This run uses the IHP SG13G2 PDK with a modified .lib file. The gates' delay, capacitance and power values were changed, so the results differ from those of the original IHP SG13G2. The other PDK files (.lef, .gds, wire RC) are unchanged.

**src/rtl/cache_ctrl_pkg.sv**
```systemverilog
// Shared types and geometry for the direct-mapped write-back data cache.
package cache_ctrl_pkg;
  localparam int ADDR_W          = 32;
  localparam int WORD_W          = 32;
  localparam int LINE_W          = 128;
  localparam int NUM_SETS        = 4;
  localparam int NUM_CACHE_LINES = NUM_SETS;
  localparam int CACHE_TAG_W     = 26;
  localparam int CACHE_IDX_W     = 2;
  localparam int CACHE_OFF_W     = 4;
  localparam int WOFF_W          = 2;

  typedef struct packed {
    logic                   valid;
    logic                   dirty;
    logic [CACHE_TAG_W-1:0] tag;
    logic [LINE_W-1:0]      data;
  } cache_set_t;

  typedef enum logic [2:0] {
    S_IDLE, S_WB_REQ, S_WB_WAIT, S_FILL_REQ, S_FILL_WAIT, S_RESPOND
  } cache_ctrl_state_e;

  function automatic logic [WORD_W-1:0] line_word(input logic [LINE_W-1:0] line,
                                                  input logic [WOFF_W-1:0] off);
    return line[off*WORD_W +: WORD_W];
  endfunction
endpackage

```
**src/rtl/cache_ctrl_if.sv**
```systemverilog
// Core request/response, cache array and memory-side signals of the cache controller.
interface cache_ctrl_if import cache_ctrl_pkg::*; ();
  logic              req_valid;
  logic              req_ready;
  logic              req_we;
  logic [ADDR_W-1:0] req_addr;
  logic [WORD_W-1:0] req_wdata;
  logic              resp_valid;
  logic [WORD_W-1:0] resp_rdata;
  logic              cache_en;
  logic [1:0]        cache_set;
  cache_set_t        cache_wdata;
  cache_set_t        cache_rdata;
  logic              mem_req_valid;
  logic              mem_req_ready;
  logic              mem_req_we;
  logic [ADDR_W-1:0] mem_req_addr;
  logic [LINE_W-1:0] mem_req_wdata;
  logic              mem_resp_valid;
  logic [LINE_W-1:0] mem_resp_rdata;

  modport slave (
    input  req_valid, req_we, req_addr, req_wdata, cache_rdata,
           mem_req_ready, mem_resp_valid, mem_resp_rdata,
    output req_ready, resp_valid, resp_rdata, cache_en, cache_set, cache_wdata,
           mem_req_valid, mem_req_we, mem_req_addr, mem_req_wdata
  );

  modport master (
    output req_valid, req_we, req_addr, req_wdata, cache_rdata,
           mem_req_ready, mem_resp_valid, mem_resp_rdata,
    input  req_ready, resp_valid, resp_rdata, cache_en, cache_set, cache_wdata,
           mem_req_valid, mem_req_we, mem_req_addr, mem_req_wdata
  );
endinterface

```
**src/rtl/cache_ctrl_line_merge.sv**
```systemverilog
// Replaces one word of a cache line; shared by the store-hit and store-miss paths.
module cache_line_merge import cache_ctrl_pkg::*; (
  input  logic [LINE_W-1:0] line_in,
  input  logic [WOFF_W-1:0] off,
  input  logic [WORD_W-1:0] word,
  output logic [LINE_W-1:0] line_out
);
  for (genvar w = 0; w < LINE_W/WORD_W; w++) begin : g_word
    assign line_out[w*WORD_W +: WORD_W] = (off == WOFF_W'(w)) ? word : line_in[w*WORD_W +: WORD_W];
  end
endmodule

```
**src/rtl/cache_ctrl.sv**
```systemverilog
// Direct-mapped write-back cache controller: hit lookup, dirty eviction and line refill.
module cache_ctrl import cache_ctrl_pkg::*; (
  input  logic         clk,
  input  logic         reset,
  cache_ctrl_if.slave  bus
);
  cache_ctrl_state_e     state;
  logic                  lat_we;
  logic [ADDR_W-1:2]     lat_addr;
  logic [WORD_W-1:0]     lat_wdata;
  logic                  resp_valid_q;
  logic [WORD_W-1:0]     resp_rdata_q;
  logic                  mreq_valid_q, mreq_we_q;
  logic [ADDR_W-1:0]     mreq_addr_q;
  logic [LINE_W-1:0]     mreq_wdata_q;

  logic                   in_idle, hit, victim_dirty, wr_en;
  logic [CACHE_IDX_W-1:0] idx;
  logic [WOFF_W-1:0]      off;
  logic [CACHE_TAG_W-1:0] tag;
  logic [WORD_W-1:0]      st_word;
  logic [LINE_W-1:0]      merge_in, merged;
  cache_set_t             wr_line;
  logic                   unused_addr_lsb;

  assign unused_addr_lsb = ^bus.req_addr[1:0];
  assign in_idle = (state == S_IDLE);

  // In IDLE the lookup runs on the incoming request; afterwards on the latched one.
  always_comb begin
    idx      = in_idle ? bus.req_addr[5:4]  : lat_addr[5:4];
    off      = in_idle ? bus.req_addr[3:2]  : lat_addr[3:2];
    tag      = in_idle ? bus.req_addr[31:6] : lat_addr[31:6];
    st_word  = in_idle ? bus.req_wdata      : lat_wdata;
    merge_in = in_idle ? bus.cache_rdata.data : bus.mem_resp_rdata;
  end

  assign hit          = bus.cache_rdata.valid && (bus.cache_rdata.tag == bus.req_addr[31:6]);
  assign victim_dirty = bus.cache_rdata.valid && bus.cache_rdata.dirty;

  cache_line_merge u_merge (.line_in(merge_in), .off(off), .word(st_word), .line_out(merged));

  // The array writes whenever enabled, so the enable is decoded strictly per write cycle.
  always_comb begin
    wr_en   = 1'b0;
    wr_line = '0;
    if (reset) begin
      if (in_idle && bus.req_valid && bus.req_we && hit) begin
        wr_en   = 1'b1;
        wr_line = '{valid: 1'b1, dirty: 1'b1, tag: tag, data: merged};
      end else if (state == S_FILL_WAIT && bus.mem_resp_valid) begin
        wr_en   = 1'b1;
        wr_line = '{valid: 1'b1, dirty: lat_we, tag: tag,
                    data: lat_we ? merged : bus.mem_resp_rdata};
      end
    end
  end

  always_ff @(posedge clk) begin
    if (!reset) begin
      state        <= S_IDLE;
      lat_we       <= 1'b0;
      lat_addr     <= '0;
      lat_wdata    <= '0;
      resp_valid_q <= 1'b0;
      resp_rdata_q <= '0;
      mreq_valid_q <= 1'b0;
      mreq_we_q    <= 1'b0;
      mreq_addr_q  <= '0;
      mreq_wdata_q <= '0;
    end else begin
      resp_valid_q <= 1'b0;
      resp_rdata_q <= '0;
      case (state)
        S_IDLE: if (bus.req_valid) begin
          lat_we    <= bus.req_we;
          lat_addr  <= bus.req_addr[ADDR_W-1:2];
          lat_wdata <= bus.req_wdata;
          if (hit) begin
            resp_valid_q <= 1'b1;
            resp_rdata_q <= bus.req_we ? '0 : line_word(bus.cache_rdata.data, off);
          end else if (victim_dirty) begin
            mreq_valid_q <= 1'b1;
            mreq_we_q    <= 1'b1;
            mreq_addr_q  <= {bus.cache_rdata.tag, idx, 4'b0};
            mreq_wdata_q <= bus.cache_rdata.data;
            state        <= S_WB_REQ;
          end else begin
            mreq_valid_q <= 1'b1;
            mreq_we_q    <= 1'b0;
            mreq_addr_q  <= {tag, idx, 4'b0};
            mreq_wdata_q <= '0;
            state        <= S_FILL_REQ;
          end
        end
        S_WB_REQ: if (bus.mem_req_ready) begin
          mreq_valid_q <= 1'b0;
          state        <= S_WB_WAIT;
        end
        S_WB_WAIT: if (bus.mem_resp_valid) begin
          mreq_valid_q <= 1'b1;
          mreq_we_q    <= 1'b0;
          mreq_addr_q  <= {tag, idx, 4'b0};
          mreq_wdata_q <= '0;
          state        <= S_FILL_REQ;
        end
        S_FILL_REQ: if (bus.mem_req_ready) begin
          mreq_valid_q <= 1'b0;
          state        <= S_FILL_WAIT;
        end
        S_FILL_WAIT: if (bus.mem_resp_valid) begin
          resp_valid_q <= 1'b1;
          resp_rdata_q <= lat_we ? '0 : line_word(bus.mem_resp_rdata, off);
          state        <= S_RESPOND;
        end
        S_RESPOND: state <= S_IDLE;
        default:   state <= S_IDLE;
      endcase
    end
  end

  assign bus.req_ready     = in_idle;
  assign bus.resp_valid    = resp_valid_q;
  assign bus.resp_rdata    = resp_rdata_q;
  assign bus.cache_en      = wr_en;
  assign bus.cache_set     = idx;
  assign bus.cache_wdata   = wr_line;
  assign bus.mem_req_valid = mreq_valid_q;
  assign bus.mem_req_we    = mreq_we_q;
  assign bus.mem_req_addr  = mreq_addr_q;
  assign bus.mem_req_wdata = mreq_wdata_q;
endmodule
```
**src/flat_wrapper.sv**
```systemverilog
// flat-port wrapper written by rule: the top's interface ports become plain ports
module cache_ctrl_flat import cache_ctrl_pkg::*;
  (clk, reset, bus_req_valid, bus_req_we, bus_req_addr, bus_req_wdata, bus_cache_rdata, bus_mem_req_ready, bus_mem_resp_valid, bus_mem_resp_rdata, bus_req_ready, bus_resp_valid, bus_resp_rdata, bus_cache_en, bus_cache_set, bus_cache_wdata, bus_mem_req_valid, bus_mem_req_we, bus_mem_req_addr, bus_mem_req_wdata);
  cache_ctrl_if bus_i ();
  input  logic clk;
  input  logic reset;
  input wire logic [$bits(bus_i.req_valid)-1:0] bus_req_valid;
  input wire logic [$bits(bus_i.req_we)-1:0] bus_req_we;
  input wire logic [$bits(bus_i.req_addr)-1:0] bus_req_addr;
  input wire logic [$bits(bus_i.req_wdata)-1:0] bus_req_wdata;
  input wire logic [$bits(bus_i.cache_rdata)-1:0] bus_cache_rdata;
  input wire logic [$bits(bus_i.mem_req_ready)-1:0] bus_mem_req_ready;
  input wire logic [$bits(bus_i.mem_resp_valid)-1:0] bus_mem_resp_valid;
  input wire logic [$bits(bus_i.mem_resp_rdata)-1:0] bus_mem_resp_rdata;
  output wire logic [$bits(bus_i.req_ready)-1:0] bus_req_ready;
  output wire logic [$bits(bus_i.resp_valid)-1:0] bus_resp_valid;
  output wire logic [$bits(bus_i.resp_rdata)-1:0] bus_resp_rdata;
  output wire logic [$bits(bus_i.cache_en)-1:0] bus_cache_en;
  output wire logic [$bits(bus_i.cache_set)-1:0] bus_cache_set;
  output wire logic [$bits(bus_i.cache_wdata)-1:0] bus_cache_wdata;
  output wire logic [$bits(bus_i.mem_req_valid)-1:0] bus_mem_req_valid;
  output wire logic [$bits(bus_i.mem_req_we)-1:0] bus_mem_req_we;
  output wire logic [$bits(bus_i.mem_req_addr)-1:0] bus_mem_req_addr;
  output wire logic [$bits(bus_i.mem_req_wdata)-1:0] bus_mem_req_wdata;
  assign bus_i.req_valid = bus_req_valid;
  assign bus_i.req_we = bus_req_we;
  assign bus_i.req_addr = bus_req_addr;
  assign bus_i.req_wdata = bus_req_wdata;
  assign bus_i.cache_rdata = bus_cache_rdata;
  assign bus_i.mem_req_ready = bus_mem_req_ready;
  assign bus_i.mem_resp_valid = bus_mem_resp_valid;
  assign bus_i.mem_resp_rdata = bus_mem_resp_rdata;
  assign bus_req_ready = bus_i.req_ready;
  assign bus_resp_valid = bus_i.resp_valid;
  assign bus_resp_rdata = bus_i.resp_rdata;
  assign bus_cache_en = bus_i.cache_en;
  assign bus_cache_set = bus_i.cache_set;
  assign bus_cache_wdata = bus_i.cache_wdata;
  assign bus_mem_req_valid = bus_i.mem_req_valid;
  assign bus_mem_req_we = bus_i.mem_req_we;
  assign bus_mem_req_addr = bus_i.mem_req_addr;
  assign bus_mem_req_wdata = bus_i.mem_req_wdata;
  cache_ctrl u_core (.clk(clk), .reset(reset), .bus(bus_i));
endmodule
```
**config.mk**
```make
export PLATFORM = ihp-sg13g2
export DESIGN_NAME = cache_ctrl_flat
export DESIGN_NICKNAME = d
export VERILOG_FILES = /design/src/rtl/cache_ctrl_pkg.sv /design/src/rtl/cache_ctrl_if.sv /design/src/rtl/cache_ctrl_line_merge.sv /design/src/rtl/cache_ctrl.sv /design/src/flat_wrapper.sv
export SDC_FILE = /design/constraint.sdc
export NUM_CORES = 1
export LEC_CHECK = 0
export BUFFER_PORTS_ARGS = -buffer_cell sg13g2_buf_4
export CORE_MARGIN = 25
export CORE_UTILIZATION = 54
export CTS_CLUSTER_SIZE = 7
export DETAILED_ROUTE_END_ITERATION = 10
export LIB_FILES = /design/modified/sg13g2_stdcell_typ_1p20V_25C.lib
export PLACE_DENSITY = 0.84
export SLEW_MARGIN = 0
export SYNTH_ARGS = -nofsm -noshare
export SYNTH_HDL_FRONTEND = slang
export SYNTH_HIERARCHICAL = 1
export SYNTH_SLANG_ARGS = --single-unit
```
**constraint.sdc**
```tcl
create_clock -name clk -period 4.2 [get_ports clk]
set_input_delay 0.84 -clock clk [delete_from_list [all_inputs] [get_ports clk]]
set_output_delay 0.84 -clock clk [all_outputs]
set_load 0.005 [all_outputs]
```
**ihp-sg13g2_excerpts/config.mk**
```make
# Excerpt of ihp-sg13g2/config.mk
# The design's config.mk overrides what is set with ?=.
export DONT_USE_CELLS += \
sg13g2_lgcp_1 \
sg13g2_sighold \
sg13g2_slgcp_1 \
sg13g2_dfrbp_2
export CORE_MARGIN ?= 17.5
export PLACE_DENSITY ?= 0.65
export MIN_ROUTING_LAYER    ?= Metal2
export MAX_ROUTING_LAYER    ?= Metal5
```
**ihp-sg13g2_excerpts/tech.lef**
```lef
# Excerpt of ihp-sg13g2/lef/sg13g2_tech.lef
LAYER Metal2
  TYPE ROUTING ;
  DIRECTION VERTICAL ;
  PITCH 0.48 ;
  WIDTH 0.20 ;
END Metal2
LAYER Metal3
  TYPE ROUTING ;
  DIRECTION HORIZONTAL ;
  PITCH 0.42 ;
  WIDTH 0.20 ;
END Metal3
LAYER Metal4
  TYPE ROUTING ;
  DIRECTION VERTICAL ;
  PITCH 0.48 ;
  WIDTH 0.20 ;
END Metal4
LAYER Metal5
  TYPE ROUTING ;
  DIRECTION HORIZONTAL ;
  PITCH 0.42 ;
  WIDTH 0.20 ;
END Metal5
# Excerpt of ihp-sg13g2/lef/sg13g2_stdcell.lef
SITE CoreSite
  CLASS CORE ;
  SIZE 0.48 BY 3.78 ;
END CoreSite
```
**ihp-sg13g2_excerpts/setRC.tcl**
```tcl
# Excerpt of ihp-sg13g2/setRC.tcl
# Resistance in kohm and capacitance in pF, per um of wire. Final timing uses extracted values instead.
set_layer_rc -layer Metal2 -resistance 2.53519E-03 -capacitance 1.69121E-04
set_layer_rc -layer Metal3 -resistance 1.54329E-03 -capacitance 1.82832E-04
set_layer_rc -layer Metal4 -resistance 6.31424E-04 -capacitance 1.66454E-04
set_layer_rc -layer Metal5 -resistance 6.84051E-04 -capacitance 8.57431E-05
set_wire_rc -signal -resistance 2.07259E-03 -capacitance 1.73072E-04
set_wire_rc -clock -resistance 2.48603E-03 -capacitance 1.44812E-04
```
**ihp-sg13g2_excerpts/modified/cells.lib**
```liberty
/* Modified .lib (not the original IHP SG13G2 values) */
/* Excerpt of the modified library that the flow read. It holds, for a selection of cell families,
   the type with the most instances after synthesis of run 1. Some cells of the worst setup path
   after layout of run 1 are included. Delay tables are given for some arcs of that path, cut to the
   rows and columns near its slews and loads. Of an arc's conditions, only those that set its delay
   on the path are kept. Further tables are examples, with their first few index points only.
   Everything else is left out. */
/* /design/modified/sg13g2_stdcell_typ_1p20V_25C.lib (modified) */
library (sg13g2_stdcell_typ_1p20V_25C) {
  delay_model : table_lookup;
  capacitive_load_unit (1,pf);
  leakage_power_unit : "1pW";
  time_unit : "1ns";
  voltage_unit : "1V";
  nom_voltage : 1.2;
  power_lut_template (POWER_7x7ds1) {
    variable_1 : input_transition_time;
    variable_2 : total_output_net_capacitance;
  }
  lu_table_template (TIMING_DELAY_7x7ds1) {
    variable_1 : input_net_transition;
    variable_2 : total_output_net_capacitance;
  }
  power_lut_template (passive_POWER_7x1ds1) {
    variable_1 : input_transition_time;
  }
  cell (sg13g2_a21o_1) {
    area : 12.7008;
    pin (X) {
      direction : "output";
      function : "((A1*A2)+B1)";
      timing () {
        related_pin : "A1";
        timing_sense : positive_unate;
        timing_type : combinational;
        when : "!B1";
        cell_fall (TIMING_DELAY_7x7ds1) {
          index_1 ("0.0186, 0.0966");
          index_2 ("0.001, 0.0234");
          values ( \
            "0.0855891, 0.144773", \
            "0.11338, 0.173194" \
          );
        }
      }
    }
    pin (A1) {
      direction : "input";
      capacitance : 0.00209254;
    }
    pin (A2) {
      direction : "input";
      capacitance : 0.00216165;
    }
    pin (B1) {
      direction : "input";
      capacitance : 0.00202636;
    }
  }
  cell (sg13g2_a21oi_1) {
    area : 9.072;
    cell_leakage_power : 164.847;
    pin (Y) {
      direction : "output";
      function : "!((A1*A2)+B1)";
      internal_power () {
        related_pin : "B1";
        rise_power (POWER_7x7ds1) {
          index_1 ("0.0186, 0.0966");
          index_2 ("0.001, 0.0234, 0.039");
          values ( \
            "0.00357174, 0.00428438, 0.00421864", \
            "0.00347707, 0.00388802, 0.00396451" \
          );
        }
      }
    }
    pin (A1) {
      direction : "input";
      capacitance : 0.00232072;
    }
    pin (A2) {
      direction : "input";
      capacitance : 0.00234811;
    }
    pin (B1) {
      direction : "input";
      capacitance : 0.00221628;
    }
  }
  cell (sg13g2_and2_1) {
    area : 9.072;
    cell_leakage_power : 203.663;
    pin (X) {
      direction : "output";
      function : "(A*B)";
      timing () {
        related_pin : "A";
        timing_sense : positive_unate;
        timing_type : combinational;
        cell_rise (TIMING_DELAY_7x7ds1) {
          index_1 ("0.0186, 0.0966");
          index_2 ("0.001, 0.0234, 0.039");
          values ( \
            "0.0696124, 0.141836, 0.187724", \
            "0.103412, 0.176657, 0.222466" \
          );
        }
      }
    }
    pin (A) {
      direction : "input";
      capacitance : 0.00216118;
    }
    pin (B) {
      direction : "input";
      capacitance : 0.0021557;
    }
  }
  cell (sg13g2_buf_1) {
    area : 7.2576;
    cell_leakage_power : 163.269;
    pin (X) {
      direction : "output";
      function : "A";
    }
    pin (A) {
      direction : "input";
      capacitance : 0.00172018;
    }
  }
  cell (sg13g2_buf_4) {
    area : 14.5152;
    pin (X) {
      direction : "output";
      function : "A";
      timing () {
        related_pin : "A";
        timing_sense : positive_unate;
        timing_type : combinational;
        cell_rise (TIMING_DELAY_7x7ds1) {
          index_1 ("0.174, 0.3294, 0.6408");
          index_2 ("0.001, 0.0936");
          values ( \
            "0.217366, 0.338641", \
            "0.284604, 0.41409", \
            "0.383109, 0.525734" \
          );
        }
      }
    }
    pin (A) {
      direction : "input";
      capacitance : 0.00281363;
    }
  }
  cell (sg13g2_dfrbpq_1) {
    area : 48.9888;
    cell_leakage_power : 377.782;
    pin (Q) {
      direction : "output";
      function : "IQ";
      timing () {
        related_pin : "CLK";
        timing_sense : non_unate;
        timing_type : rising_edge;
        cell_fall (TIMING_DELAY_7x7ds1) {
          index_1 ("0.0186, 0.0966");
          index_2 ("0.0234, 0.039");
          values ( \
            "0.215392, 0.251043", \
            "0.254259, 0.290051" \
          );
        }
      }
    }
    pin (CLK) {
      direction : "input";
      capacitance : 0.00243732;
      internal_power () {
        rise_power (passive_POWER_7x1ds1) {
          index_1 ("0.0186, 0.0966, 0.174");
          values ( \
            "0.013919, 0.0134322, 0.0134655" \
          );
        }
      }
    }
    pin (D) {
      direction : "input";
      capacitance : 0.00124927;
    }
    pin (RESET_B) {
      direction : "input";
      capacitance : 0.00447626;
    }
    ff (IQ,IQN) {
      clear : "RESET_B'";
      clocked_on : "CLK";
      next_state : "D";
    }
  }
  cell (sg13g2_inv_1) {
    area : 5.4432;
    cell_leakage_power : 52.9227;
    pin (Y) {
      direction : "output";
      function : "!(A)";
      timing () {
        related_pin : "A";
        timing_sense : negative_unate;
        timing_type : combinational;
        cell_rise (TIMING_DELAY_7x7ds1) {
          index_1 ("0.0186, 0.0966");
          index_2 ("0.001, 0.0234");
          values ( \
            "0.0215929, 0.0891417", \
            "0.0418251, 0.133748" \
          );
        }
      }
    }
    pin (A) {
      direction : "input";
      capacitance : 0.00203589;
    }
  }
  cell (sg13g2_mux2_1) {
    area : 18.144;
    cell_leakage_power : 189.681;
    pin (X) {
      direction : "output";
      function : "(!S*A0)+(S*A1)";
      timing () {
        related_pin : "A0";
        timing_sense : positive_unate;
        timing_type : combinational;
        cell_fall (TIMING_DELAY_7x7ds1) {
          index_1 ("0.0966, 0.174");
          index_2 ("0.001, 0.0234, 0.039");
          values ( \
            "0.190599, 0.30237, 0.358113", \
            "0.226027, 0.341155, 0.397337" \
          );
        }
      }
      internal_power () {
        related_pin : "S";
        rise_power (POWER_7x7ds1) {
          index_1 ("0.0186, 0.0966, 0.174");
          index_2 ("0.001, 0.0234");
          values ( \
            "0.012889, 0.0134295", \
            "0.0127593, 0.0132724", \
            "0.012715, 0.0131275" \
          );
        }
      }
    }
    pin (A0) {
      direction : "input";
      capacitance : 0.00291958;
    }
    pin (A1) {
      direction : "input";
      capacitance : 0.00302884;
    }
    pin (S) {
      direction : "input";
      capacitance : 0.00530283;
    }
  }
  cell (sg13g2_nand3_1) {
    area : 9.072;
    cell_leakage_power : 74.1071;
    pin (Y) {
      direction : "output";
      function : "!(A*B*C)";
      timing () {
        related_pin : "A";
        timing_sense : negative_unate;
        timing_type : combinational;
        cell_rise (TIMING_DELAY_7x7ds1) {
          index_1 ("0.0186, 0.0966");
          index_2 ("0.001, 0.0234, 0.039");
          values ( \
            "0.0402212, 0.140338, 0.208223", \
            "0.0773919, 0.207818, 0.277885" \
          );
        }
      }
    }
    pin (A) {
      direction : "input";
      capacitance : 0.00227502;
    }
    pin (B) {
      direction : "input";
      capacitance : 0.0023775;
    }
    pin (C) {
      direction : "input";
      capacitance : 0.00235354;
    }
  }
  cell (sg13g2_nor2_1) {
    area : 7.2576;
    cell_leakage_power : 64.6803;
    pin (Y) {
      direction : "output";
      function : "!(A+B)";
    }
    pin (A) {
      direction : "input";
      capacitance : 0.00319271;
    }
    pin (B) {
      direction : "input";
      capacitance : 0.00306501;
    }
  }
  cell (sg13g2_nor3_2) {
    area : 16.3296;
    pin (Y) {
      direction : "output";
      function : "!(A+B+C)";
      timing () {
        related_pin : "A";
        timing_sense : negative_unate;
        timing_type : combinational;
        cell_rise (TIMING_DELAY_7x7ds1) {
          index_1 ("0.0966, 0.174, 0.3294");
          index_2 ("0.001, 0.0468, 0.078");
          values ( \
            "0.148029, 0.470919, 0.685907", \
            "0.171249, 0.504828, 0.719879", \
            "0.200511, 0.565973, 0.784526" \
          );
        }
      }
    }
    pin (A) {
      direction : "input";
      capacitance : 0.00604767;
    }
    pin (B) {
      direction : "input";
      capacitance : 0.00603939;
    }
    pin (C) {
      direction : "input";
      capacitance : 0.00585044;
    }
  }
  cell (sg13g2_o21ai_1) {
    area : 9.072;
    cell_leakage_power : 110.177;
    pin (Y) {
      direction : "output";
      function : "!((A1+A2)*B1)";
      timing () {
        related_pin : "A1";
        timing_sense : negative_unate;
        timing_type : combinational;
        cell_rise (TIMING_DELAY_7x7ds1) {
          index_1 ("0.0186, 0.0966, 0.174");
          index_2 ("0.001, 0.0234");
          values ( \
            "0.0721888, 0.241517", \
            "0.102976, 0.276515", \
            "0.122995, 0.306466" \
          );
        }
      }
    }
    pin (A1) {
      direction : "input";
      capacitance : 0.00289953;
    }
    pin (A2) {
      direction : "input";
      capacitance : 0.00287292;
    }
    pin (B1) {
      direction : "input";
      capacitance : 0.00276028;
    }
  }
  cell (sg13g2_or2_1) {
    area : 9.072;
    cell_leakage_power : 105.703;
    pin (X) {
      direction : "output";
      function : "(A+B)";
      timing () {
        related_pin : "A";
        timing_sense : positive_unate;
        timing_type : combinational;
        cell_rise (TIMING_DELAY_7x7ds1) {
          index_1 ("0.0186, 0.0966");
          index_2 ("0.001, 0.0234");
          values ( \
            "0.055803, 0.121118", \
            "0.0925951, 0.158428" \
          );
        }
      }
    }
    pin (A) {
      direction : "input";
      capacitance : 0.00180219;
    }
    pin (B) {
      direction : "input";
      capacitance : 0.0016769;
    }
  }
  cell (sg13g2_tiehi) {
    area : 7.2576;
    cell_leakage_power : 44.7109;
    pin (L_HI) {
      direction : "output";
      function : "1";
    }
  }
  cell (sg13g2_xnor2_1) {
    area : 14.5152;
    cell_leakage_power : 272.674;
    pin (Y) {
      direction : "output";
      function : "!(A^B)";
      timing () {
        related_pin : "A";
        timing_sense : non_unate;
        timing_type : combinational;
        cell_rise (TIMING_DELAY_7x7ds1) {
          index_1 ("0.0186, 0.0966, 0.174");
          index_2 ("0.001, 0.0234, 0.039");
          values ( \
            "0.0522203, 0.178958, 0.265293", \
            "0.0786603, 0.20984, 0.296524", \
            "0.0950853, 0.236512, 0.323945" \
          );
        }
      }
    }
    pin (A) {
      direction : "input";
      capacitance : 0.00618397;
    }
    pin (B) {
      direction : "input";
      capacitance : 0.00559714;
    }
  }
}
```
(results with the modified .lib)
**After elaboration in Yosys (flattened, before gate mapping)**

Index checks and enable logic that the tools add are counted.

- Memories kept: 0
- Latch bits: 0
- Memory bits (read-only): 0
- Bits in registers: 261
- Input bits: 354
- Memory bits (writable): 0
- Output and inout port bits: 355

- Shift-type cells: 2
- $add $sub $neg: 0
- Bitwise operators: 0
- Muxes and demuxes: 54
- Reductions and logical operators: 15
- Div/mod/pow operators: 0
- $lt $le $gt $ge: 0
- Multiply operators: 0
- Equal/unequal tests: 15

Operators by type and width:

| kind | number |
|---|---|
| two-way mux 128 bit | 6 |
| two-way mux 156 bit | 3 |
| two-way mux 32 bit | 14 |
| one-hot mux 128 bit (2 select lines) | 1 |
| variable part select 128 x 8 -> 32 bit | 2 |
| one-hot mux 32 bit (2 select lines) | 2 |
| equality test 26 bit | 1 |
| two-way mux 26 bit | 1 |
| two-way mux 3 bit | 6 |
| one-hot mux 3 bit (5 select lines) | 1 |
| two-way mux 1 bit | 14 |
| inequality test 2 bit (second input constant) | 6 |
| equality test 3 x 2 -> 1 bit (second input constant) | 2 |
| logical AND 1 bit | 6 |
| two-way mux 2 bit | 3 |
| AND reduction 6 bit | 1 |
| AND reduction 5 bit | 1 |
| equality test 2 bit (second input constant) | 2 |
| one-hot mux 1 bit (2 select lines) | 2 |
| AND reduction 4 bit | 1 |
| equality test 3 x 1 -> 1 bit (second input constant) | 1 |
| equality test 3 bit (second input constant) | 1 |
| zero test 3 bit | 1 |
| one-hot mux 1 bit (3 select lines) | 1 |
| other kinds (7) | 7 |

**Longest topological paths before layout**

Gate-level depths: netlist of run 1.

- Depth after elaboration: 8
- Depth in mapped cells: 14
- Gate-level depth less buffers: 7

**Modules after synthesis**

Netlist of run 1, hierarchy kept.

Modules (own cells, without submodules):

| module | area each (µm²) | times used | sequential area each (µm²) | cells each |
|---|---|---|---|---|
| cache_ctrl | 32410.6 | 1 | 12590.1 | 1851 |
| cache_line_merge | 2933.9 | 1 | 0.0 | 148 |

**Worst setup path after synthesis of run 1**

Ideal clock, no wire load.

- Path type: input to output
- From: input bus_req_addr[2]
- To: output bus_cache_wdata[16]
- Arrival: 2462 ps
- Buffers on the path: 5
- Setup slack: 898 ps
- Stages on the path: 11
- Cell sequence: mux2_1 -> buf_8 -> buf_8 -> buf_2 -> nor2_1 -> buf_8 -> buf_16 -> mux2_1 -> nand2_1 -> a21oi_1 -> a21o_1

- Word-level cells in the longest chain between the ends: 7

RTL lines:

| item | RTL line | source |
|---|---|---|
| start: declaration | flat_wrapper.sv:9 | `input wire logic [$bits(bus_i.req_addr)-1:0] bus_req_addr;` |
| two-way mux 2 bit * | cache_ctrl.sv:32 | `off = in_idle ? bus.req_addr[3:2] : lat_addr[3:2];` |
| net u_core.off[0] | cache_ctrl.sv:19 | `logic [WOFF_W-1:0] off;` |
| zero test 2 bit * | cache_ctrl_line_merge.sv:9 | `assign line_out[w*WORD_W +: WORD_W] = (off == WOFF_W'(w)) ? word : line_in[w*WORD_W +: WORD_W];` |
| two-way mux 32 bit * | cache_ctrl_line_merge.sv:9 |  |
| net u_core.merged[16] | cache_ctrl.sv:22 | `logic [LINE_W-1:0] merge_in, merged;` |
| two-way mux 128 bit | cache_ctrl.sv:54 | `data: lat_we ? merged : bus.mem_resp_rdata};` |
| two-way mux 156 bit | cache_ctrl.sv:51 | `end else if (state == S_FILL_WAIT && bus.mem_resp_valid) begin` |
| two-way mux 156 bit * | cache_ctrl.sv:48 | `if (in_idle && bus.req_valid && bus.req_we && hit) begin` |
| two-way mux 156 bit * | cache_ctrl.sv:47 | `if (reset) begin` |
| end: declaration | flat_wrapper.sv:20 | `output wire logic [$bits(bus_i.cache_wdata)-1:0] bus_cache_wdata;` |

Mark *: on every way through the listed nets, which the timed path passes. The rest lies on a longest branch.

**Worst setup path after layout of run 1**

- From: register u_core.state[2]
- To: output bus_cache_wdata[103]

RTL lines:

| item | RTL line | source |
|---|---|---|
| start: declaration | cache_ctrl.sv:7 | `cache_ctrl_state_e state;` |
| start signal: assignment | cache_ctrl.sv:61 | `state <= S_IDLE;` |
| start signal: assignment | cache_ctrl.sv:87 | `state <= S_WB_REQ;` |
| start signal: assignment | cache_ctrl.sv:93 | `state <= S_FILL_REQ;` |
| zero test 3 bit * | cache_ctrl.sv:27 | `assign in_idle = (state == S_IDLE);` |
| two-way mux 32 bit * | cache_ctrl.sv:34 | `st_word = in_idle ? bus.req_wdata : lat_wdata;` |
| net u_core.st_word[7] | cache_ctrl.sv:21 | `logic [WORD_W-1:0] st_word;` |
| two-way mux 32 bit * | cache_ctrl_line_merge.sv:9 |  |
| net u_core.merged[103] | cache_ctrl.sv:22 |  |
| two-way mux 128 bit | cache_ctrl.sv:54 |  |
| two-way mux 156 bit | cache_ctrl.sv:51 |  |
| two-way mux 156 bit * | cache_ctrl.sv:48 |  |
| two-way mux 156 bit * | cache_ctrl.sv:47 |  |

Marked as above.

**The excerpt's cells in the synthesized netlist of run 1**

Instances and area:

| library cell | number | area of all instances (µm²) |
|---|---|---|
| mux2_1 | 344 | 6241.5 |
| dfrbpq_1 | 257 | 12590.1 |
| a21oi_1 | 226 | 2050.3 |
| nand3_1 | 195 | 1769.0 |
| and2_1 | 186 | 1687.4 |
| a21o_1 | 160 | 2032.1 |
| buf_1 | 87 | 631.4 |
| buf_4 | 48 | 696.7 |
| xnor2_1 | 22 | 319.3 |
| nor2_1 | 9 | 65.3 |
| inv_1 | 4 | 21.8 |
| nor3_2 | 2 | 32.7 |
| o21ai_1 | 2 | 18.1 |
| or2_1 | 2 | 18.1 |
| tiehi | 1 | 7.3 |
| other types (22) | 454 | 7163.2 |
| all cells | 1999 | 35344.5 |

**Cell delays on the worst setup path of the routed design of run 1**

Extracted parasitics: loads include the wires, and delays are computed at the effective capacitance, not at the whole load.

- Path type: register to output
- Launch clock arrival: 0.4736 ns

Arc by arc:

| library cell | pins | edge in and out | input wire delay (ns) | slew at the input (ns) | load capacitance (pF) | arc delay (ns) | output arrival (ns) |
|---|---|---|---|---|---|---|---|
| dfrbpq_1 | CLK->Q | rise->fall | 0.0000 | 0.0387 | 0.0308 | 0.2420 | 0.7156 |
| nor3_2 | A->Y | fall->rise | 0.0003 | 0.1027 | 0.0116 | 0.2250 | 0.9409 |
| buf_4 | A->X | rise->rise | 0.0001 | 0.1833 | 0.0567 | 0.2939 | 1.2349 |
| buf_2 | A->X | rise->rise | 0.0006 | 0.1155 | 0.0360 | 0.2353 | 1.4709 |
| buf_1 | A->X | rise->rise | 0.0011 | 0.1283 | 0.0553 | 0.3766 | 1.8485 |
| buf_1 | A->X | rise->rise | 0.0007 | 0.3512 | 0.0426 | 0.3968 | 2.2460 |
| mux2_1 | S->X | rise->fall | 0.0002 | 0.2748 | 0.0284 | 0.4299 | 2.6761 |
| mux2_1 | A0->X | fall->fall | 0.0009 | 0.1553 | 0.0052 | 0.2391 | 2.9161 |
| a21o_1 | A1->X | fall->fall | 0.0000 | 0.0655 | 0.0079 | 0.1206 | 3.0367 |
| buf_4 | A->X | fall->fall | 0.0001 | 0.0385 | 0.0109 | 0.1207 | 3.1575 |

- Arrival: 3.1577 ns
- Required time: 3.3600 ns
- Setup slack: 0.2023 ns

(results with the modified .lib)
==> results.txt, run 1 <==
The run finished with clean final reports. The areal power density over the cells is around 200 mW/mm^2. The portion of the post-synthesis area used by sequential elements is 35.6%. In this run the static leakage power is between 1 and 1.5 uW. The post-route fraction of the period consumed by the critical path came out at 95.2%. The overall via count from detail_route is between 15000 and 20000. The wire length after detailed routing came out at 116000 microns. TritonCTS built the clock tree. The measured slew at the worst slew-check pin came out at approximately 710 ps. The clock network fraction of total power is roughly a quarter. The setup slack after placement is about 170 ps. The starting density of the core is between 50 and 60%. The die boundary height is 306 microns. The post-detailed-route count of antenna-violating nets came out at 0.

Data on the critical path is required at its endpoint by around 3400 ps. The switching share of total power is 17.4%. The wire length of the first global-routing pass is roughly 160000 microns. The worst IR drop on VDD is a little over 0.005 V. Adding up every negative setup slack in the final design gives 0 ps. The area growth from synthesis to layout is 36.4%. The master cell of the clock root buffer is sg13g2_buf_8. The core region is between 0.06 and 0.07 sq mm. The Metal2 routed wirelength after detailed routing is around 55000 microns.

In the detailed route, the total length drawn on Metal3 is approximately 55000 microns. The classification of the worst-slack hold path is register to register. The depth of the CTS H-tree came out at 3. The launching element type of the critical path is a register. The die covers between 0.09 and 0.1 sq mm.

After detailed routing, the average wire length per cell comes to between 30 and 40 microns. The die span in x is 306 microns. The most used flip-flop cell after synthesis is sg13g2_dfrbpq_1. The number of vias per cell after detailed routing came out at between 6 and 7. The multi-input combinational cells in the finished layout cover a total of around 0.019 sq mm. In the post-synthesis netlist, the biggest area contributors are sg13g2_dfrbpq_1, sg13g2_mux2_1, sg13g2_mux4_1. The mean cell area of the mapped netlist came out at around 18 sq um.

The number of register bits inferred by synthesis came out at approximately 260. The hold-fix buffer count after cts came out at 0. In the post-synthesis netlist, the cell with the most instances is sg13g2_mux2_1. The detailed router finished its first iteration with approximately 1500 violations. The placed instances occupy a cell area of around 0.046 sq mm. In the routed design, unresolved DRC markers number 0. The fraction of layout instances using a drive strength above 1 is 26.1%. In this run the count of I/O pins placed on the die edge is between 700 and 800.

The max-fanout violation count was 0. The area of all sequential standard cells came out at roughly 0.013 sq mm. The via count of the first global-routing pass is 19599.

The final setup skew is 24.5 ps. The number of hold violations in the final report is 0. The worst slew margin relative to its limit came out at a little under three quarters.

The critical path in this run is classified as register to output port. Setup repair after global routing left no endpoint under its margin. The post-layout net count is ~3400. The post-synth design cell area came out at around 0.035 sq mm. The arrival time of data at the critical path endpoint is around 3200 ps. The highest fanout seen on the critical path is 8. The design area came out at slightly below 0.05 sq mm. Ranked by instance count, the synthesized netlist is headed by sg13g2_mux2_1, sg13g2_dfrbpq_1, sg13g2_a21oi_1. The well-tap cell count came out at 0. The max-slew violation count is 0. The total internal power is about 7800 uW.

The number of antenna diodes in the final layout is 0. In the global route stage, overall resource usage came out at 15.6%. In this run, placement finished with an instance count of just over 3000. Counting the fill cells in the layout gives 2762. The synthesized instance count came out at 1999. The element type at the critical path end is an output port. The fmax came out at around 250 MHz.

The deepest clock path buffer count came out at 3. Combinational logic is responsible for between 20% and 30% of the overall power. The number of placement rows came out at 67. The number of warnings issued by yosys came out at 5.

The worst hold-check slack came out at 321 ps. Clock-pin slew was measured on the worst setup and hold paths at 40 ps. The number of sinks driven by the clock tree is 257. The HPWL after detailed placement is ~100000 microns. The total congestion overflow after global routing is 0.

The switching power total came out at ~1600 uW. The number of cells in the finished layout apart from fillers came out at 3070. The count of input and output buffers came out at approximately 700.

The number of buffers added by the clock tree synthesis step is 46. The placer congestion estimate came out at between 0.6 and 0.7. The top cell type's share of synthesized area came out at around 36%.

Once routing completed, OpenROAD measured the worst setup slack at 202 ps. The number of maximum-capacitance violations came out at 0. Setup violations remaining at the end of the flow were counted as 0. In this run, distinct cell masters in the synthesized netlist total 37. The number of antenna violations at the first check in global routing is 0. The biggest area contributor in the post-synthesis netlist is sg13g2_dfrbpq_1. The minimum period implied by the final worst setup slack came out at 4000 ps. The share of power burned in registers came out at a little under half.

The pre-antenna-repair detailed-routing pass consisted of 5 iterations. Clock latency on the worst-skew pair, taken at its later pin, is a little under 500 ps. The maximum number of pins on one net before global-route repair came out at 9.

The Metal4 wire length came out at between 5000 and 6000 microns.
==> per-stage QoR <==
| step | util (%) | total power [uW] |
|---|---|---|
| final | 74.5 | 9450 |
| after global routing | 74.5 | 9670 |
| after CTS | 74.5 | 9400 |
| after detailed placement | 71.3 | 6920 |
| after global placement | 71.3 | 6870 |
| after floorplan | - | 6360 |
==> registers in the layout, indices dropped and copies added, names as in the netlist <==
name / cells
u_core/bus.mem_req_addr: 28
u_core/bus.mem_req_valid: 1
u_core/bus.mem_req_wdata: 128
u_core/bus.mem_req_we: 1
u_core/bus.resp_rdata: 32
u_core/bus.resp_valid: 1
u_core/lat_addr: 30
u_core/lat_wdata: 32
u_core/lat_we: 1
u_core/state: 3
==> worst max-delay path, stage by stage (launching register included) <==
cell	delay (ps)
sg13g2_dfrbpq_1	240
sg13g2_nor3_2	230
sg13g2_buf_4	290
sg13g2_buf_2	240
sg13g2_buf_1	380
sg13g2_buf_1	400
sg13g2_mux2_1	430
sg13g2_mux2_1	240
sg13g2_a21o_1	120
sg13g2_buf_4	120
==> cell families after synthesis <==
| group | count (synthesis) | share of synthesized area [%] |
|---|---|---|
| AOI/OAI and AO/OA | 390 | 11.7 |
| and+or+nand+nor | 673 | 17.0 |
| other | 2 | 0.0411 |
| muxes | 410 | 24.7 |
| DFF | 257 | 35.6 |
| buffers and inverters | 241 | 9.93 |
| xor gates and xnor gates | 26 | 1.07 |
==> routing by layer <==
layer	global-route usage, %	share of wire (%)
Metal5	0	0.12
Metal2	36.2	47
Metal3	26.4	47
Metal4	0.872	5.0
==> cell type report <==
type                            instances  share of cell area (%)
Sequential cell                       257                    26.1
Timing Repair Buffer                  999                    25.8
Tie cell                              261                    3.93
Inverter                                4                  0.0452
Clock inverter                          1                  0.0151
Multi-Input combinational cell       1499                    39.9
Clock buffer                           49                    4.21
==> power groups by stage <==
stage | Sequential (uW) | Clock (uW) | Combinational [uW]
6_report | 4410 | 2520 | 2520
5_1_grt | 4410 | 2610 | 2650
4_1_cts | 4410 | 2520 | 2480
3_5_place_dp | 4460 | 0 | 2460
3_3_place_gp | 4450 | 0 | 2410
2_1_floorplan | 4450 | 0 | 1920
==> timing repair <==
action	4_1_cts	5_1_grt
resized for setup	6	13
endpoints found under the setup margin	66	78
setup buffers	1	0
==> path summary, 6_finish.rpt <==
check	endpoint	from	slack (ps)	cells past startpoint
worst max-delay path	bus_cache_wdata[103]	u_core/state[2]$_SDFFE_PN0P_	200	9
worst min register to register	u_core/lat_addr[13]$_SDFFE_PN0P_	u_core/lat_addr[13]$_SDFFE_PN0P_	320	2
worst min-delay path	u_core/lat_addr[13]$_SDFFE_PN0P_	u_core/lat_addr[13]$_SDFFE_PN0P_	320	2
worst max register to register	u_core/bus.resp_rdata[10]$_SDFF_PN0_	u_core/state[2]$_SDFFE_PN0P_	540	8
==> placed cells by master (no fill, tap or decap), types with 4 or more instances in the layout <==
| cell | instances |
|---|---|
| sg13g2_tielo | 4 |
| sg13g2_xnor2_1 | 22 |
| sg13g2_tiehi | 257 |
| sg13g2_xor2_1 | 4 |
| sg13g2_nand3_1 | 195 |
| sg13g2_buf_16 | 40 |
| sg13g2_dfrbpq_1 | 257 |
| sg13g2_nor2_1 | 9 |
| sg13g2_buf_4 | 704 |
| sg13g2_mux2_1 | 344 |
| sg13g2_a21oi_1 | 226 |
| sg13g2_buf_1 | 262 |
| sg13g2_buf_8 | 9 |
| sg13g2_inv_1 | 4 |
| sg13g2_nand2b_1 | 159 |
| sg13g2_buf_2 | 33 |
| sg13g2_nand2_1 | 98 |
| sg13g2_and2_1 | 186 |
| sg13g2_a21o_1 | 160 |
| sg13g2_nand4_1 | 4 |
| sg13g2_mux4_1 | 64 |
(Power assumes the default switching activity.)
==> run 2: changes to the inputs <==
CTS_BUF_LIST = sg13g2_buf_4 sg13g2_buf_8   (was default)
(results with the modified .lib)
==> run 2 against run 1 <==
  * Clock skew down 9.0 ps
  * Register-to-register slack is essentially flat
  * First-iteration DRC count shrank 5.2%
  * Final cell count increased by 0.16%
  * Utilization decreased by 1.2 points
  * Clock power decreased by 33%
  * Critical path depth increased by 1
  * Largest cell class unchanged
  * Largest power group unchanged
  * Highest routed layer unchanged
==> results.txt, run 2 (synthesis results as in run 1) <==
The flow ran to the end, and the final reports show no timing, DRC or antenna violations. The well-tap cell count is 0 (unchanged). The number of antenna violations at the first check in global routing is 0 (unchanged). The combined global-route utilization of all metal layers came out at 15.6% (-0.077 points). The die boundary height came out at 306 microns (unchanged). The worst hold-check slack was 324 ps (+3.33 ps). The total area of multi-input combinational cells was 0.0192 sq mm (unchanged). The post-detailed-route count of antenna-violating nets was 0 (unchanged). The maximum number of pins on one net before global-route repair was 9 (unchanged). The placer congestion estimate is 0.653 (unchanged). The number of vias per cell after detailed routing is 6.23 (about the same). The required time at the endpoint of the critical path is 3360 ps (about the same).

The fraction of layout instances using a drive strength above 1 is 26.2% (+0.12 points). The overall die area is 0.0935 sq mm (unchanged). The Metal2 routed wirelength after detailed routing came out at 54300 microns (-0.85%).

The total congestion overflow after global routing came out at 0 (unchanged). In the layout the commonest cells are sg13g2_buf_4, sg13g2_mux2_1, sg13g2_buf_1. The placed cell area is 0.0461 sq mm (unchanged).

The wire length per cell after detailed routing came out at 37.4 microns (-0.69%). The post-layout net count is 3423 (+0.029%). The routed length on Metal3 came out at 54900 microns (+0.31%). The kind of critical path is register to output port.

The final setup skew is 15.5 ps (-9.03 ps). STA classifies the critical path endpoint as an output port. The post-route fraction of the period consumed by the critical path came to 95.5% (+0.36 points). The number of primary I/O pins is 709 (unchanged). The highest fanout seen on the critical path is 8 (unchanged). Setup repair after global routing left no endpoint under its margin. The deepest clock path buffer count came to 3 (unchanged). The number of hold violations in the final report came out at 0 (unchanged). The path class of the tightest hold or removal check is register to register. The final-layout fill cell count came out at 2847 (+3.1%). The worst IR drop on VDD is 0.00405 V (-22%).

The starting density of the core is 54.7% (unchanged). The wire length of the first global-routing pass came out at 163000 microns (-0.77%). The number of setup violations in the final report is 0 (unchanged).

The tree is rooted in a sg13g2_buf_8. The half-perimeter wire length of the detailed placement result is 98300 microns (unchanged). TritonCTS built the clock tree. The max-slew violation count is 0 (unchanged). The wire length after detailed routing is 115000 microns (-0.53%). The Metal4 wire length is 5530 microns (-5.2%). The number of iterations in the first detailed-routing pass is 5 (unchanged). The DRC marker count from the first detailed-route iteration came out at 1388 (-5.2%).

The core outline area is 0.0647 sq mm (unchanged). The fmax is 249 MHz (-0.38%). The CTS clock-pin slew for the worst setup and hold paths came out at 50 ps (about the same). The worst slew margin relative to its limit came out at 72.3% (+0.70 points). The post-route setup TNS came out at 0 ps (unchanged). The later-pin clock latency in the skew report was 480 ps (about the same). The minimum period implied by the final worst setup slack was 4010 ps (+15.2 ps). The number of placement rows is 67 (unchanged). The measured slew at the worst slew-check pin came to 695 ps (-17.5 ps). The count of input and output buffers came out at 702 (unchanged). The number of sinks driven by the clock tree was 257 (unchanged). The area of all sequential standard cells came to 0.0126 sq mm (unchanged).

The max-fanout violation count is 0 (unchanged). The overall via count from detail_route came out at 19160 (+0.073%). The number of maximum-capacitance violations came out at 0 (unchanged). The design area is 0.0474 sq mm (-1.6%). The depth of the CTS H-tree was 3 (unchanged). The static leakage is 1.42 uW (-0.37%). The die span in x is 306 microns (unchanged). The worst setup path is launched from a register. The library cell used most frequently in the layout, excluding fill and tap cells, is sg13g2_buf_4. The arrival time of data at the critical path endpoint is 3170 ps (about the same). The via count of the first global-routing pass came out at 19601 (+0.010%). The power after layout came out at 8610 uW (-8.9%). The residual DRC count came out at 0 (unchanged).

The number of placed instances, taps included came out at 3019 (unchanged). The flip-flop count of the largest register after layout came to 128 (unchanged). The relative area change from synthesis to final layout is 34.1%. The number of diodes is 0 (unchanged). The number of buffers added by the clock tree synthesis step is 47 (+2.2%). The number of cells in the finished layout apart from fillers is 3075 (+0.16%). The areal power density over the cells is 182 mW/mm^2 (-7.4%).
## run 2: timing repair
action | 4_1_cts | 5_1_grt
endpoints found under the setup margin | 68 | 76
gates resized for setup | 8 | 12
hold buffers | 0 | 0
pin swaps | 0 | 0
endpoints found under the hold margin | 0 | 0
setup buffers | 1 | 0
## run 2: final cells by class
type | count | share of cell area (%)
Multi-Input combinational cell | 1499 | 40.6
Sequential cell | 257 | 26.6
Timing Repair Buffer | 999 | 26.2
Tie cell | 261 | 4.00
Clock buffer | 54 | 2.59
Inverter | 4 | 0.0459
Clock inverter | 1 | 0.0230
## run 2: report_power, final
part,total (uW),switching (uW),internal (uW)
Sequential,4400,42.0,4360
Combinational,2520,892,1630
Clock,1690,624,1070
## run 2: per-stage QoR
stage | utilization, % | setup WS (ps)
after global placement | 71.3 | 188
after global routing | 73.3 | 1.93
final | 73.3 | 187
after floorplan | - | 898
after detailed placement | 71.3 | 172
after CTS | 73.2 | 37.1
## run 2: worst paths after layout
check,start,endpoint,slack [ps],depth (start not counted)
worst max register to register,u_core/state[2]$_SDFFE_PN0P_,u_core/bus.resp_rdata[12]$_SDFF_PN0_,530,8
worst min-delay path,u_core/lat_addr[13]$_SDFFE_PN0P_,u_core/lat_addr[13]$_SDFFE_PN0P_,320,2
worst min register to register,u_core/lat_addr[13]$_SDFFE_PN0P_,u_core/lat_addr[13]$_SDFFE_PN0P_,320,2
worst max-delay path,u_core/state[2]$_SDFFE_PN0P_,bus_cache_wdata[150],190,10
## run 2: per-layer routing
metal   vias up  track usage [%]  share of wire, %
Metal4        6            0.840               4.8
Metal5        -           0.0403              0.10
Metal1     9198                -                 -
Metal2     9222             35.9                47
Metal3      734             26.4                48
## run 2: worst max-delay path, cell delays in order (launching register included)
cell and delay, ps:
sg13g2_dfrbpq_1 250, sg13g2_nor3_2 220, sg13g2_buf_4 290, sg13g2_buf_2 240, sg13g2_buf_2 250, sg13g2_buf_1 290, sg13g2_buf_2 290, sg13g2_buf_1 270
sg13g2_mux2_1 360, sg13g2_and2_1 120, sg13g2_buf_4 120
